<file path="config.mk">
export PLATFORM = ihp-sg13g2
export DESIGN_NAME = logic_engine
export DESIGN_NICKNAME = d
export VERILOG_FILES = /design/src/rtl/logic_engine.sv
export SDC_FILE = /design/constraint.sdc
export NUM_CORES = 1
export LEC_CHECK = 0
export BUFFER_PORTS_ARGS = -buffer_cell sg13g2_buf_2
export CAP_MARGIN = 25
export CORE_UTILIZATION = 25
export CTS_BUF_LIST = sg13g2_buf_8
export CTS_CLUSTER_SIZE = 4
export DETAILED_ROUTE_END_ITERATION = 16
export GPL_TIMING_DRIVEN = 0
export PLACE_DENSITY = 0.44
export SLEW_MARGIN = 20
export SYNTH_ARGS = -nofsm -noshare
export SYNTH_HDL_FRONTEND = slang
export SYNTH_SLANG_ARGS = --single-unit
</file>
<file path="constraint.sdc">
create_clock -name clk -period 1.7 [get_ports clk]
set_clock_uncertainty 0.2 [all_clocks]
set_input_delay 0.17 -clock clk [delete_from_list [all_inputs] [get_ports clk]]
set_output_delay 0.17 -clock clk [all_outputs]
set_load 0.01 [all_outputs]
</file>
<file path="src/rtl/logic_engine.sv">
// logic_engine: bitwise / rotate / popcount engine with an optional accumulator
// operand. Single-cycle ops finish straight from IDLE. ROTL rotates one bit per
// cycle. POPCOUNT examines one bit per cycle. Each result is held in DONE until
// the consumer takes it.
module logic_engine #(
   parameter  int WIDTH = 4,
   localparam int CW    = $clog2(WIDTH)
) (
   input  logic                 clk,
   input  logic                 rst,
   input  logic [WIDTH-1:0]     x,
   input  logic [WIDTH-1:0]     y,
   input  logic [2:0]           op,
   input  logic                 acc_en,
   input  logic                 in_valid,
   output logic                 in_ready,
   output logic [2*WIDTH-1:0]   z,
   output logic                 out_valid,
   input  logic                 out_ready,
   output logic [WIDTH-1:0]     acc
);

   localparam int ZW   = 2 * WIDTH;
   localparam int CNTW = $clog2(ZW) + 1;

   typedef enum logic [1:0] {
      IDLE = 2'd0,
      EXEC = 2'd1,
      DONE = 2'd2
   } state_e;

   typedef enum logic [2:0] {
      OP_AND  = 3'd0,
      OP_OR   = 3'd1,
      OP_XOR  = 3'd2,
      OP_NOT  = 3'd3,
      OP_NAND = 3'd4,
      OP_XNOR = 3'd5,
      OP_ROTL = 3'd6,
      OP_POP  = 3'd7
   } op_e;

   state_e            state;
   logic              pop_mode;
   logic              acc_en_q;
   logic [WIDTH-1:0]  rot;
   logic [ZW-1:0]     sh;
   logic [CNTW-1:0]   cnt;
   logic [CNTW-1:0]   pop;

   logic [WIDTH-1:0]  a_sel;
   logic [CW-1:0]     amt;
   logic [ZW-1:0]     quick;
   logic              go_exec;
   logic [WIDTH-1:0]  rot_nx;
   logic [CNTW-1:0]   pop_nx;
   logic [ZW-1:0]     pop_z;

   assign in_ready  = (state == IDLE);
   assign out_valid = (state == DONE);

   // Operand selection, single-cycle results and next values for the iterative ops
   always_comb begin
      a_sel   = acc_en ? acc : x;
      amt     = y[CW-1:0];
      quick   = '0;
      case (op)
         OP_AND:  quick[WIDTH-1:0] = a_sel & y;
         OP_OR:   quick[WIDTH-1:0] = a_sel | y;
         OP_XOR:  quick[WIDTH-1:0] = a_sel ^ y;
         OP_NOT:  quick            = ~{y, a_sel};
         OP_NAND: quick[WIDTH-1:0] = ~(a_sel & y);
         OP_XNOR: quick[WIDTH-1:0] = ~(a_sel ^ y);
         OP_ROTL: quick[WIDTH-1:0] = a_sel;
         default: quick            = '0;
      endcase
      go_exec = (op == OP_POP) || ((op == OP_ROTL) && (amt != '0));
      rot_nx  = {rot[WIDTH-2:0], rot[WIDTH-1]};
      pop_nx  = pop + CNTW'(sh[0]);
      pop_z   = ZW'(pop_nx);
   end

   // Control FSM plus result, accumulator and iteration registers
   always_ff @(posedge clk) begin
      if (rst) begin
         state    <= IDLE;
         pop_mode <= 1'b0;
         acc_en_q <= 1'b0;
         rot      <= '0;
         sh       <= '0;
         cnt      <= '0;
         pop      <= '0;
         z        <= '0;
         acc      <= '0;
      end else begin
         case (state)
            IDLE: begin
               if (in_valid) begin
                  acc_en_q <= acc_en;
                  if (go_exec) begin
                     state    <= EXEC;
                     pop_mode <= (op == OP_POP);
                     rot      <= a_sel;
                     sh       <= {y, a_sel};
                     pop      <= '0;
                     cnt      <= (op == OP_POP) ? CNTW'(ZW) : CNTW'(amt);
                  end else begin
                     state <= DONE;
                     z     <= quick;
                     if (acc_en)
                        acc <= quick[WIDTH-1:0];
                  end
               end
            end
            EXEC: begin
               cnt <= cnt - CNTW'(1);
               if (pop_mode) begin
                  pop <= pop_nx;
                  sh  <= sh >> 1;
               end else begin
                  rot <= rot_nx;
               end
               // The last iteration writes its result straight into z, so DONE
               // is entered on the same edge as the final step.
               if (cnt == CNTW'(1)) begin
                  state <= DONE;
                  if (pop_mode) begin
                     z <= pop_z;
                     if (acc_en_q)
                        acc <= pop_z[WIDTH-1:0];
                  end else begin
                     z <= ZW'(rot_nx);
                     if (acc_en_q)
                        acc <= rot_nx;
                  end
               end
            end
            DONE: begin
               if (out_ready)
                  state <= IDLE;
            end
            default: state <= IDLE;
         endcase
      end
   end

endmodule
</file>
==> impl_results.md <==
* Status: finished clean
* Detailed Route Iter0 Violations at 142
* Switching Share at 20.28%
* Area leader, netlist: dfrbpq_1
* Synthesized flop and latch total at 36
* Maximum VDD drop at 10.56 mV
* Max Cap Viol at 0
* Clock transition at path regs at 0.03 ns
* Fmax at 648.9 MHz
* DRT Wirelength at 10810 um
* Hold Path Origin: y[3]
* Reg power frac at 56.9%
* Mapped Area at 4420 sq um
* Layout net count at 410
* Final GP Congestion at 0.4418
* Routed Antenna Nets at 0
* I/O Pins at 30
* R2r startpoint: state[0]
* Period utilization at 90.66%
* R2R setup slack at 0.17 ns
* Worst setup EP type: flop
* CTS tree: done
* HP Class: in -> reg
* N_diodes at 0
* Pwr dens at 402.1 nW/um^2
* Yosys warnings at 1
* Max-fanout violation count at 0
* TritonCTS Buffers at 9
* Die W at 168.0 um
* GRT Overall Usage at 5.320%
* Max FO, Critical Path at 8
* Vias per cell at 6.146
* Share of the synthesized area in the top cell type at 39.90%
* Area after DPL at 5046 sq um
* Core area at 17030 sq um
* Share of cells above drive strength 1 at 13.89%
* Internal cell power at 1.707 mW
* Worst Path Required at 1.53 ns
* Clock insertion delay at the later pin of the skew report at 0.17 ns
* Commonest cells in the netlist: 36 x dfrbpq_1, 34 x a21oi_1, 32 x nor2_1
* Vias in the first global route at 2452
* Die Y-Extent at 168.0 um
* Worst path most repeated cell: buf_1
* FILL cells at 1183
* Sequential-to-total area share from yosys stat at 39.90%
* Buffers on Ports at 25
* Via count at 2434
* CP startpoint: y[1]
* Leakage at 741.5 nW
* Power consumption at 2.142 mW
* Clock power share at 30.5%
* Clock buffer depth at 2
* Clk sink count at 36
* Worst path cell trace: buf_8, buf_1, nor3_2, or2_1, a22oi_1, buf_2, buf_1, buf_1, nor2_1, a221oi_1
* Final hold vios at 0
* Final setup viols at 0
* Row cnt at 34
* Critical Path Source Type: primary input
* Comb power frac at 12.6%
* Slew at the pin closest to its max-slew limit at 0.2571 ns
* Switching power at 434.3 uW
* Mapped Cells at 299
* Slew Limit Fails at 0
* Pin count of the biggest net entering global routing at 9
* GRT Residual Overflow at 0
* Synth Flop Type: dfrbpq_1
* Final min period at 1.541 ns
* First-pass GRT wire length at 16620 um
* Largest cells by area after synthesis: dfrbpq_1 40%, a21oi_1 7.0%, a221oi_1 6.9%
* WS Path Type: in -> reg
* Root Buffer: buf_8
* Crit path largest cell delay at 0.21 ns
* RSZ-0062 raised after global routing: false
* Slowest cell on the critical path: buf_1
* Layout area overhead at 20.53%
* Post-synthesis average cell area at 14.78 sq um
* Htree depth at 3
* Yosys cell types at 33
* Initial Utilization at 25.96%
* Design area at 5327 sq um
* Initial antenna violation count at 0
* Most common cell in the netlist: dfrbpq_1
* DRC Markers at 0
* Critical path arrival at 1.37 ns
* Die ar. at 28210 sq um
* Tap cells at 0
* Mean routed wirelength per cell at 27.29 um
* Slew HR at 89.75%
* Hpwl dp at 8574 um
* Drt pass-1 iters at 4
per-layer routing:
metal	GRT usage, %	share of wire (%)	wire (um)	vias up
Metal1	-	-	-	1258
Metal5	0	0	0	-
Metal4	0	3.2	349	0
Metal2	13.49	53	5698	1122
Metal3	8.367	44	4756	54
through the flow:
step	hold WS (ns)	util, %	worst slack, ns	TNS, ns	cells
floorplan	0.07394	-	0.4278	0	334
global placement	0.08889	28.78	0.1332	0	359
detailed placement	0.08865	29.64	-0.08529	-0.3134	379
CTS	0.02317	31.20	0.02376	0	394
global route	0.03687	31.29	0.02375	0	396
finish	0.03215	31.29	0.1588	0	396
path summary, 6_finish.rpt:
kind | to | depth (start not counted)
worst max-delay path | z[1] | 10
worst min-delay path | sh[7] | 3
worst max register to register | acc[1] | 8
worst min register to register | z[5] | 2
placed cells by master, fill, tap and decap left out, types with 2 or more instances in the layout:
| master | count |
|---|---|
| buf_8 | 11 |
| nand2b_1 | 10 |
| or3_1 | 20 |
| o21ai_1 | 18 |
| nor3_1 | 8 |
| or4_1 | 8 |
| mux2_1 | 4 |
| buf_4 | 3 |
| nor2_1 | 32 |
| a221oi_1 | 21 |
| inv_1 | 20 |
| dlygate4sd3_1 | 2 |
| nand3_1 | 5 |
| nor3_2 | 3 |
| a21oi_1 | 34 |
| a21oi_2 | 2 |
| xor2_1 | 3 |
| nand2_1 | 23 |
| and2_1 | 4 |
| tiehi | 36 |
| dfrbpq_1 | 36 |
| nor4_2 | 2 |
| nor4_1 | 5 |
| buf_1 | 36 |
| nor2b_1 | 11 |
| mux2_2 | 4 |
| a22oi_1 | 2 |
| buf_2 | 27 |
cells by family after synthesis:
kind of cell           after synthesis  synth area share, %
AND/OR/NAND/NOR                    135                29.56
AO/OA/AOI/OAI                       77                18.72
buffers and inverters               38                6.897
flip-flops                          36                39.90
multiplexers                         8                3.448
XOR/XNOR                             4                1.314
other                                1               0.1642
area by class of cell:
cell class | count | area [sq um] | area share (%)
Multi-Input combinational cell | 224 | 2344 | 44.01
Sequential cell | 36 | 1764 | 33.11
Timing Repair Buffer | 49 | 419.1 | 7.868
Tie cell | 36 | 261.3 | 4.905
Clock buffer | 9 | 212.3 | 3.985
Buffer | 21 | 210.5 | 3.951
Inverter | 17 | 94.35 | 1.771
Clock inverter | 4 | 21.77 | 0.4087
power groups by stage:
stage | combinational (mW) | sequential, mW | clock [mW]
6_report | 0.270 | 1.22 | 0.653
5_1_grt | 0.303 | 1.22 | 0.712
4_1_cts | 0.270 | 1.22 | 0.675
3_5_place_dp | 0.267 | 1.23 | 0
3_3_place_gp | 0.253 | 1.23 | 0
2_1_floorplan | 0.170 | 1.23 | 0
registers in the layout, indices dropped and copies added, names as in the netlist:
register  cells
pop           4
state         2
sh            8
acc           4
pop_mode      1
acc_en_q      1
z             8
rot           4
cnt           4
what timing repair did:
item,in CTS,in global routing
resized for setup,0,0
hold buffers,2,0
setup buffers,0,2
endpoints found under the hold margin,2,0
endpoints found under the setup margin,0,8
critical path: cells and delay by family:
kind                   cells  cell delay, ns
buffers and inverters      5            0.69
AO/OA/AOI/OAI              2            0.20
AND/OR/NAND/NOR            3            0.32
Note: power is estimated with default switching activity, not from simulation.
